==> src/rtl/gb_cpu_fetch.sv <==
// Instruction fetch unit: reads the opcode byte at pc, follows a CB prefix to the
// second table byte, and hands the result to the decoder with a one-cycle valid pulse.
module gb_cpu_fetch #(
    parameter logic [15:0] RESET_PC = 16'h0000
) (
    input  logic        clk,
    input  logic        reset,
    input  logic        fetch_req,
    input  logic        pc_load,
    input  logic [15:0] pc_load_val,
    input  logic        inc_inhibit,
    input  logic [7:0]  mem_rdata,
    output logic        mem_rd,
    output logic [15:0] mem_addr,
    output logic [7:0]  opcode,
    output logic        cb_prefix,
    output logic        opcode_valid,
    output logic [15:0] pc,
    output logic        busy
);

    typedef enum logic [1:0] {
        IDLE  = 2'd0,
        RD_OP = 2'd1,
        RD_CB = 2'd2
    } state_t;

    localparam logic [7:0] CB_BYTE = 8'hCB;

    state_t      state_reg;
    state_t      state_next;
    logic [15:0] pc_reg;
    logic [15:0] pc_next;
    logic [7:0]  opcode_reg;
    logic [7:0]  opcode_next;
    logic        cb_reg;
    logic        cb_next;
    logic        valid_reg;
    logic        valid_next;

    always_ff @(posedge clk or posedge reset) begin
        if (reset) begin
            state_reg  <= IDLE;
            pc_reg     <= RESET_PC;
            opcode_reg <= 8'h00;
            cb_reg     <= 1'b0;
            valid_reg  <= 1'b0;
        end else begin
            state_reg  <= state_next;
            pc_reg     <= pc_next;
            opcode_reg <= opcode_next;
            cb_reg     <= cb_next;
            valid_reg  <= valid_next;
        end
    end

    always_comb begin
        state_next  = state_reg;
        pc_next     = pc_reg;
        opcode_next = opcode_reg;
        cb_next     = cb_reg;
        valid_next  = 1'b0;
        case (state_reg)
            IDLE: begin
                // A load in the request cycle lands before RD_OP, so the read uses the new pc.
                if (pc_load) begin
                    pc_next = pc_load_val;
                end
                if (fetch_req) begin
                    state_next = RD_OP;
                end
            end
            RD_OP: begin
                pc_next = inc_inhibit ? pc_reg : pc_reg + 16'd1;
                if (mem_rdata == CB_BYTE) begin
                    state_next = RD_CB;
                end else begin
                    opcode_next = mem_rdata;
                    cb_next     = 1'b0;
                    valid_next  = 1'b1;
                    state_next  = IDLE;
                end
            end
            RD_CB: begin
                opcode_next = mem_rdata;
                cb_next     = 1'b1;
                pc_next     = pc_reg + 16'd1;
                valid_next  = 1'b1;
                state_next  = IDLE;
            end
            default: begin
                state_next = IDLE;
            end
        endcase
    end

    // Bus strobe decodes straight from state so an async reset drops it at once.
    assign mem_rd       = (state_reg == RD_OP) || (state_reg == RD_CB);
    assign mem_addr     = pc_reg;
    assign busy         = (state_reg != IDLE);
    assign pc           = pc_reg;
    assign opcode       = opcode_reg;
    assign cb_prefix    = cb_reg;
    assign opcode_valid = valid_reg;

endmodule

==> config.mk <==
export PLATFORM = asap7
export DESIGN_NAME = gb_cpu_fetch
export DESIGN_NICKNAME = d
export VERILOG_FILES = /design/src/rtl/gb_cpu_fetch.sv
export SDC_FILE = /design/constraint.sdc
export NUM_CORES = 1
export LEC_CHECK = 0
export BUFFER_PORTS_ARGS = -buffer_cell BUFx3_ASAP7_75t_R
export CAP_MARGIN = 20
export CORE_UTILIZATION = 55
export CORNER = TC
export DETAILED_ROUTE_END_ITERATION = 6
export PLACE_DENSITY_LB_ADDON = 0.1
export SKIP_CTS_REPAIR_TIMING = 1
export SLEW_MARGIN = 0
export SYNTH_ARGS = -nofsm -noshare
export SYNTH_HDL_FRONTEND = slang
export SYNTH_SLANG_ARGS = --single-unit
==> constraint.sdc <==
# times in ps, capacitances in fF
create_clock -name clk -period 420 [get_ports clk]
set_input_delay 84 -clock clk [delete_from_list [all_inputs] [get_ports clk]]
set_output_delay 84 -clock clk [all_outputs]
set_load 1 [all_outputs]
# ---- Word-level counts from Yosys, hierarchy flattened
# Index checks and enable logic that the tools add are counted.
dict set report classes {
  n_addsub 1
  muxes 12
  reduce_logical 7
  eq_ne 7
}
# op n
set ops {}
lappend ops {{case mux 16 bit (3 select lines)} 1}
lappend ops {{two-way mux 16 bit} 2}
lappend ops {{adder 16 x 1 -> 16 bit, second input constant} 1}
lappend ops {{case mux 8 bit (2 select lines)} 1}
lappend ops {{equality test 8 bit, second input constant} 1}
lappend ops {{two-way mux 8 bit} 1}
lappend ops {{!= test 2 bit, second input constant} 4}
lappend ops {{two-way mux 2 bit} 2}
lappend ops {{case mux 1 bit (2 select lines)} 2}
lappend ops {{case mux 2 bit (2 select lines)} 1}
lappend ops {{nonzero test 2 bit} 2}
lappend ops {{AND reduction 3 bit} 1}
lappend ops {{nonzero test 3 bit} 1}
lappend ops {{equality test 2 x 1 -> 1 bit, second input constant} 1}
lappend ops {{equality test 2 bit, second input constant} 1}
lappend ops {{logical NOT 2 bit} 1}
lappend ops {{two-way mux 1 bit} 2}
lappend ops {{AND reduction 2 bit} 1}
lappend ops {{logical OR 1 bit} 1}
dict set report totals {
  word_cells 32
  register_bits 28
  in_bits 29
}

# ---- Logic depth before layout (Yosys ltp)
# Gate-level depths: netlist (run 1).
dict set report logic_depth {
  word_depth 3
  mapped_depth 7
}

# ---- Least setup slack after synthesis (run 1)
# OpenSTA, ideal clock, no wires.
dict set report synth_timing {
  kind {reg-to-reg}
  startpoint {reg pc_reg[0] (netlist: mem_addr[0])}
  endpoint {reg pc_reg[15] (netlist: mem_addr[15])}
  path_slack_ps 135.3
  arrival_ps 265.7
  setup_time_ps 19.1
  stages_incl_launch_ff 7
  synth_period_minus_slack_ps 284.7
  path_cell_list {DFFASRHQNx1 > OR3x1 > OR5x1 > BUFx6f > OR5x1 > AOI21x1 > AO21x1}
}
dict set report synth_via {
  elab_chain_len 3
}
# element line
set synth_rtl {}
lappend synth_rtl {{start: declaration} 32} ;# logic [15:0] pc_reg;
lappend synth_rtl {{start signal: assignment} 50} ;# pc_reg <= pc_next;
lappend synth_rtl {{adder 16 x 1 -> 16 bit (*)} {74, 87}}
lappend synth_rtl {{two-way mux 16 bit} 74} ;# pc_next = inc_inhibit ? pc_reg : pc_reg + 16'd1;
lappend synth_rtl {{case mux 16 bit (3 select lines) (*)} 63} ;# case (state_reg)
# Mark *: on every way between the ends. The rest lies on a longest branch, timed or not. The select of a mux whose other input is x is not followed.
# A chain may end at the register's enable or synchronous reset.

# ---- Worst setup path after layout (run 1)
dict set report layout_timing {
  startpoint {reg state_reg[1]}
  endpoint {out mem_rd}
}
dict set report layout_via {
  elab_chain_len 2
  elab_cells_between_ends 3
  cone_classes {eq/ne (2); reduce/logical (1)}
}
# element line
set layout_rtl {}
lappend layout_rtl {{start: declaration} 30} ;# state_t state_reg;
lappend layout_rtl {{start signal: assignment} 49} ;# state_reg <= state_next;
lappend layout_rtl {{equality test 2 x 1 -> 1 bit or equality test 2 bit (tied branches)} 98} ;# assign mem_rd = (state_reg == RD_OP) || (state_reg == RD_CB);
lappend layout_rtl {{logical OR 1 bit (*)} 98}
lappend layout_rtl {{end: declaration} 13} ;# output logic mem_rd,
# Mark *: on every way between the ends. The rest lies on a longest branch, timed or not.

==> results of run 1 <==
==> kinds of logic after synthesis <==
kind of cell    count (synthesis)  synth area share (%)
compound gates                 70                  27.6
simple gates                   62                  20.4
buf+inv                        60                  12.8
flops                          28                  38.5
xor+xnor                        1                 0.582
other cells                     1                 0.159
==> stage by stage <==
stage               cell area, um^2  hold slack, ps  total power (W)  cells
detailed placement             34.7            68.5         0.000189    347
floorplan                      28.7            62.5         0.000154    249
CTS                            34.9            37.9         0.000218    350
global route                   34.9            36.4         0.000225    350
global placement               34.7            67.2         0.000188    347
finish                         34.9            39.5         0.000217    350
==> power groups by stage <==
stage	registers (W)	logic (W)	clock network, W
final	0.0000898	0.0000969	0.0000301
after CTS	0.0000898	0.0000973	0.0000309
after floorplan	0.0000904	0.0000639	0
after global routing	0.0000908	0.000102	0.0000321
after detailed placement	0.0000921	0.0000969	0
after global placement	0.0000919	0.0000965	0
==> metal layers <==
metal	global-route usage, %	routed length (um)
M7	0	0
M6	0	0
M5	3.35	31
M4	3.05	59
M3	18.2	281
M2	20.3	219
==> cells in the final DEF, fill, tap and decap left out, drive strengths merged <==
master	Yosys	final
BUF	27	78
INV	33	33
DFFASRHQN	28	28
TIEHI	1	28
OR3	24	24
AO21	19	19
OA21	18	18
NOR2	9	9
OA211	8	8
OR2	7	7
AO22	7	7
AND3	7	7
OAI21	5	5
AO32	5	5
AND2	5	5
NAND2	3	3
AOI21	3	3
AOI22	2	2
OR5	2	2
OR4	2	2
AO221	2	2
XNOR2	1	1
AND5	1	1
NAND3	1	1
AND4	1	1
OAI22	1	1
==> worst register-to-register path: cells and delay by family, from the launching register on <==
kind / cells / stage delay (ps)
xor+xnor: 1 / 66
flops: 1 / 69
buf+inv: 2 / 108
compound gates: 3 / 64
==> worst min path at each step <==
stage | start | to | slack, ps | cells past startpoint
floorplan | mem_addr[7] | mem_addr[7] | 63 | 1
global placement | mem_addr[7] | mem_addr[7] | 67 | 1
detailed placement | mem_addr[7] | mem_addr[7] | 68 | 1
CTS | fetch_req | state_reg[0] | 38 | 2
global route | fetch_req | state_reg[0] | 36 | 2
finish | fetch_req | state_reg[0] | 39 | 2
==> layout make-up <==
type	count	area, um^2	area share [%]
tap	50	1.46	4.18
tie	28	1.22	3.51
timing repair buffer	75	6.56	18.8
inverter	33	1.44	4.14
sequential	28	10.6	30.4
multi-input combinational	133	13.4	38.3
clock buffer	3	0.219	0.627
==> metrics.cfg, run 1 <==
[grt]
grt_use_total_pct=9.18
grt_pass1_vias=2157
grt_max_degree=29
grt_pass1_wl_um=963
grt_overflow_total=0

[floorplanning]
initial_core_util_pct=58.2
coreArea_um2=47.4
ios=73
die_y_um=9.08
dieArea_um2=82.4
rows=25
die_w_um=9.08

[cts]
clk_path_buf_depth=2
cts_root_buf=BUFx2
clk_pin_slew_ps=44
cts_buffers=3
clk_latency_ps=52
cts_max_level=1
cts.sinks=28
cts_tree=done

[critical_path]
path_depth=3
r2r_slack_ps=99
path_cells=XNOR2x2 -> INVx1 -> BUFx3
worstPathRequired_ps=336
startpoint=state_reg[1]
start_kind=flip-flop
crit_fanout=21
cp_slowest_cell=DFFASRHQNx1
cp.buffers_inverters=2
r2r-end=mem_addr[5]
reg2reg_depth=6
end_kind=primary output
critical-path-top-delay-family=buffers and inverters
regToRegStartpoint=state_reg[1]
endpoint=mem_rd
cp.arrival_ps=286
critPathKind=reg2out
cpPeakStageDelay_ps=69

[drt]
routedWlPerCell_um=1.69
drt-initial-drc-count=28
vias_per_cell=6.52
drc=0
vias=2283
first_pass_iters=3
wl_um=591
detail-route-antenna-nets=0

[pwr]
p_per_area_nw_per_um2=6210
p_sw_w=0.0000776
power_frac_seq_pct=41.4
vdd_drop_max_uv=1420
leakage_nw=25.1
p_clk_share_pct=13.9
combPwrFrac_pct=44.7
swShare_pct=35.8
internal-power_w=0.000139

[yosys]
synthTopCellsByArea=DFFASRHQNx1, OR3x1, OA21x2
syn_avg_cell_area_um2=0.124
synth_top_area_share_pct=38.5
syn_area_um2=27.6
synth.distinct_cells=28
synth.ff_latch_count=28
yosysMostFrequentCell=INVx1
synth.largest_area_cell=DFFASRHQNx1
async_flop_share_pct=100
synth_ff_type=DFFASRHQNx1
ys_seq_area_share_pct=38.5
synth_cells=222
synthTopCellsByCount=INVx1, DFFASRHQNx1, BUFx2, OR3x1, AO21x1
ys_warn_count=1

[final_layout]
fillers=271
final_util_pct=73.7
diodes=0
syn_to_final_growth_pct=26.7
fin_nets=331
drive_gt1_share_pct=39.0
largest_reg_flops=16

[timing]
skew_ps=6.02
fmax_mhz=2700
fin_setup_tns_ps=0
maxSlewHeadroom_pct=25.1
maxSlewViolCount=0
fin_ws_ps=50.3
worst_slew_pin_slew_ps=240
period_minus_slack_ps=370
grt_setup_unrepaired=false
hold_violations=0
setup_viol=0
fin_crit_sh_pct=88.0

[placed_design]
place_congestion=0.537
place_hpwl_um=444
place_worst_setup_slack_ps=108
portBuffers=72

[hold_path]
hold_class=in2reg

[outcome]
outcome=finished clean

[job]
drv_cap=0

(Power assumes the default switching activity.)
==> run 2, diff against run 1 <==
- CTS_CLUSTER_SIZE: default -> 8
- RECOVER_POWER: default -> 25
==> metrics.cfg, run 2 (same netlist as run 1, synthesis figures left out) <==
[cts]
clk_path_buf_depth=2  ; unchanged
cts_tree=done
clk_pin_slew_ps=44  ; about the same
cts_max_level=1  ; unchanged
cts.sinks=28  ; unchanged
clk_latency_ps=52  ; about the same
cts_buffers=3  ; unchanged
cts_root_buf=BUFx2

[final_layout]
largest_reg_flops=16  ; unchanged
fillers=272  ; +0.37%
final_cell_mix=BUFx3, INVx1, DFFASRHQNx1, TIEHIx1, OR3x1
fin_cells=350  ; unchanged
drive_gt1_share_pct=39.0  ; unchanged
diodes=0  ; unchanged
fin_nets=331  ; unchanged
syn_to_final_growth_pct=26.6  ; about the same
final_common_cell=BUFx3
final_area_um2=34.9  ; about the same

[floorplanning]
die_w_um=9.08  ; unchanged
dieArea_um2=82.4  ; unchanged
ios=73  ; unchanged
initial_core_util_pct=58.2  ; unchanged
rows=25  ; unchanged
die_y_um=9.08  ; unchanged
coreArea_um2=47.4  ; unchanged

[timing]
fin_ws_ps=50.3  ; unchanged
maxSlewViolCount=0  ; unchanged
hold_violations=0  ; unchanged
grt_setup_unrepaired=false
holdWs_ps=39.5  ; unchanged
setup_viol=0  ; unchanged
fmax_mhz=2700  ; unchanged
worst_slew_pin_slew_ps=240  ; -0.00208 ps
fin_crit_sh_pct=88.0  ; unchanged
period_minus_slack_ps=370  ; unchanged
skew_ps=6.02  ; unchanged
fin_setup_tns_ps=0  ; unchanged
maxSlewHeadroom_pct=25.1  ; about the same

[critical_path]
critPathKind=reg2out
reg2reg_depth=6  ; unchanged
r2r_slack_ps=99  ; about the same
regToRegStartpoint=state_reg[1]
r2r-end=mem_addr[5]
start_kind=flip-flop
crit_fanout=21  ; unchanged
end_kind=primary output
cp.arrival_ps=286  ; about the same
worstPathRequired_ps=336  ; about the same

[grt]
grt_pass1_wl_um=963  ; unchanged
grt_pass1_vias=2157  ; unchanged
grt_overflow_total=0  ; unchanged
grt_use_total_pct=9.18  ; unchanged
grt_max_degree=29  ; unchanged

[pwr]
vdd_drop_max_uv=1420  ; about the same
p_per_area_nw_per_um2=6210  ; about the same
leakage_nw=25.1  ; -0.14%

[drt]
drc=0  ; unchanged
routedWlPerCell_um=1.69  ; unchanged
vias=2283  ; unchanged
detail-route-antenna-nets=0  ; unchanged
vias_per_cell=6.52  ; unchanged
first_pass_iters=3  ; unchanged
drt-initial-drc-count=28  ; unchanged
wl_um=591  ; unchanged

[hold_path]
hold_path_end=state_reg[0]
hold_class=in2reg
hp-start=fetch_req
holdPathStages=2  ; unchanged

[outcome]
outcome=finished clean

[placed_design]
placed_cells=347  ; unchanged
portBuffers=72  ; unchanged
dpl_cell_area_um2=34.7  ; unchanged
place_worst_setup_slack_ps=108  ; unchanged
place_congestion=0.537  ; unchanged
place_hpwl_um=444  ; unchanged

[job]
drv_cap=0  ; unchanged

run 2: cell types whose count changed in the layout (fill, tap and decap cells not counted):
cell   previous run  this run
BUFx2             3         4
BUFx3            75        74
run 2: area by class of cell:
| cell class | count | area, um^2 | share of cell area, % |
|---|---|---|---|
| inverter | 33 | 1.44 | 4.14 |
| timing repair buffer | 75 | 6.55 | 18.8 |
| tie | 28 | 1.22 | 3.51 |
| tap | 50 | 1.46 | 4.18 |
| sequential | 28 | 10.6 | 30.4 |
| clock buffer | 3 | 0.219 | 0.627 |
| multi-input combinational | 133 | 13.4 | 38.4 |
run 2: through the flow:
stage          total power [W]  utilization [%]
2_1_floorplan         0.000154                -
3_3_place_gp          0.000188             73.2
3_5_place_dp          0.000189             73.2
4_1_cts               0.000218             73.7
5_1_grt               0.000225             73.6
6_report              0.000217             73.6
run 2: routing by layer:
layer / GRT usage, % / wire [um]
M4: 3.05 / 59
M5: 3.35 / 31
M6: 0 / 0
M2: 20.3 / 219
M7: 0 / 0
M3: 18.2 / 281
run 2: worst max path at each step:
stage,from,to
global placement,state_reg[1],mem_addr[6]
floorplan,mem_addr[0],mem_addr[15]
global route,state_reg[1],mem_rd
CTS,state_reg[1],mem_rd
finish,state_reg[1],mem_rd
detailed placement,state_reg[1],mem_addr[5]
run 2: worst max-delay path, stage by stage, from the launching register on:
cell and delay [ps]:
DFFASRHQNx1 69, XNOR2x2 66, INVx1 63, BUFx3 34
run 2: report_power, final:
part	internal (W)	switching, W	leakage [nW]
Sequential	0.0000786	0.0000113	4.88
Combinational	0.0000530	0.0000438	20.0
Clock	0.00000753	0.0000226	0.205
==> run 3, diff against run 2 <==
- CORE_UTILIZATION: 55 -> 52
- clock period: 420 -> 350 ps (I/O delays scaled with it)
==> metrics.cfg, run 3 (same netlist as run 1, synthesis figures left out) <==
[grt]
grt_pass1_wl_um=959  ; -0.42%
grt_pass1_vias=2146  ; -0.51%
grt_max_degree=29  ; unchanged
grt_overflow_total=0  ; unchanged
grt_use_total_pct=8.47  ; -0.71 points

[cts]
clk_latency_ps=52  ; about the same
cts_buffers=3  ; unchanged
cts.sinks=28  ; unchanged
cts_tree=done
clk_pin_slew_ps=46  ; +2 ps
clk_path_buf_depth=2  ; unchanged
cts_root_buf=BUFx2
cts_max_level=1  ; unchanged

[final_layout]
drive_gt1_share_pct=39.8  ; +0.80 points
final_area_um2=35.4  ; +1.5%
final_cell_mix=BUFx3, INVx1, DFFASRHQNx1, TIEHIx1, OR3x1
diodes=0  ; unchanged
syn_to_final_growth_pct=28.6
largest_reg_flops=16  ; unchanged
fin_nets=334  ; +0.91%
final_common_cell=BUFx3

[critical_path]
cpPeakStageDelay_ps=84  ; +15 ps
cp_slowest_cell=DFFASRHQNx1
cp.arrival_ps=245  ; -41 ps
critPathKind=reg2out
end_kind=primary output
cp.buffers_inverters=2  ; unchanged
path_cells=XNOR2x2 -> INVx1 -> BUFx3
start_kind=flip-flop
worstPathRequired_ps=280  ; -56 ps
crit_fanout=8  ; -62%
critical-path-top-delay-family=flip-flops

[timing]
worst_slew_pin_slew_ps=146  ; -93.7 ps
grt_setup_unrepaired=false
maxSlewViolCount=0  ; unchanged
hold_violations=0  ; unchanged
setup_viol=0  ; unchanged
fmax_mhz=3180
fin_ws_ps=35.1  ; -15.2 ps
skew_ps=5.40  ; -0.618 ps
holdWs_ps=23.6  ; -15.9 ps
fin_setup_tns_ps=0  ; unchanged
fin_crit_sh_pct=90.0
period_minus_slack_ps=315
maxSlewHeadroom_pct=54.4  ; +29 points

[drt]
vias_per_cell=6.49  ; -0.44%
wl_um=594  ; +0.51%
vias=2312  ; +1.3%
first_pass_iters=4  ; +1
drt-initial-drc-count=68  ; +140%
routedWlPerCell_um=1.67  ; -1.2%
drc=0  ; unchanged
detail-route-antenna-nets=0  ; unchanged

[floorplanning]
rows=26  ; +4.0%
die_w_um=9.28  ; +2.2%
coreArea_um2=50.8  ; +7.2%
die_y_um=9.28  ; +2.2%
initial_core_util_pct=54.2  ; -3.9 points
dieArea_um2=86.1  ; +4.5%
ios=73  ; unchanged

[placed_design]
place_worst_setup_slack_ps=46.9  ; -61.2 ps
portBuffers=72  ; unchanged
dpl_cell_area_um2=35.1  ; +1.1%
place_congestion=0.551  ; +2.6%
place_hpwl_um=454  ; +2.2%

[pwr]
p_per_area_nw_per_um2=7650  ; +23%
vdd_drop_max_uv=1770  ; +24%
leakage_nw=25.8  ; +2.9%

[outcome]
outcome=finished clean

[hold_path]
hold_class=in2reg

[job]
drv_cap=0  ; unchanged

==> run 3: cell count changes in the layout (fill, tap and decap cells not counted), sizes merged <==
| cell | delta |
|---|---|
| BUF | +4 |
==> run 3: cell type report <==
cell class              count  area, um^2
inverters                  33        1.44
well taps                  52        1.52
clock buffers               4       0.394
multi-input cells         133        13.4
repair buffers             78        6.85
flip-flops and latches     28        10.6
fillers                   302        15.4
tie cells                  28        1.22
==> run 3: layer usage <==
| metal | wire length [um] | global-route usage [%] | vias up |
|---|---|---|---|
| M5 | 33 | 3.60 | 0 |
| M7 | 0 | 0 | - |
| M6 | 0 | 0 | 0 |
| M4 | 69 | 2.79 | 44 |
| M2 | 209 | 19.6 | 1199 |
| M3 | 281 | 15.6 | 180 |
| M1 | - | - | 889 |
==> run 3: path summary, 6_finish.rpt <==
kind / from / endpoint / slack [ps] / cells past startpoint
worst max-delay path: state_reg[1] / mem_rd / 35 / 3
worst min-delay path: fetch_req / state_reg[0] / 24 / 2
worst max register to register: mem_addr[0] / mem_addr[15] / 42 / 5
worst min register to register: mem_addr[7] / mem_addr[7] / 66 / 1
max in group asynchronous: reset / state_reg[1] / 266 / 3
min in group asynchronous: reset / mem_addr[5] / 53 / 3
==> run 3: power by group <==
group / switching [W] / total [W] / internal, W
logic: 0.0000522 / 0.000117 / 0.0000643
clock network: 0.0000282 / 0.0000467 / 0.0000185
registers: 0.0000137 / 0.000108 / 0.0000942
total: 0.0000940 / 0.000271 / 0.000177
==> run 3: worst register-to-register path, stage delays in order (launching register included) <==
cell	delay, ps
DFFASRHQNx1	84
OR3x1	49
OR5x1	75
OR5x1	58
AOI21x1	13
AO21x1	21
==> run 3: stage by stage <==
step | cells | util (%) | power (W)
5_1_grt | 356 | 69.7 | 0.000281
6_report | 356 | 69.7 | 0.000271
4_1_cts | 356 | 69.8 | 0.000273
2_1_floorplan | 249 | - | 0.000185
3_5_place_dp | 352 | 69.0 | 0.000228
3_3_place_gp | 352 | 69.0 | 0.000227
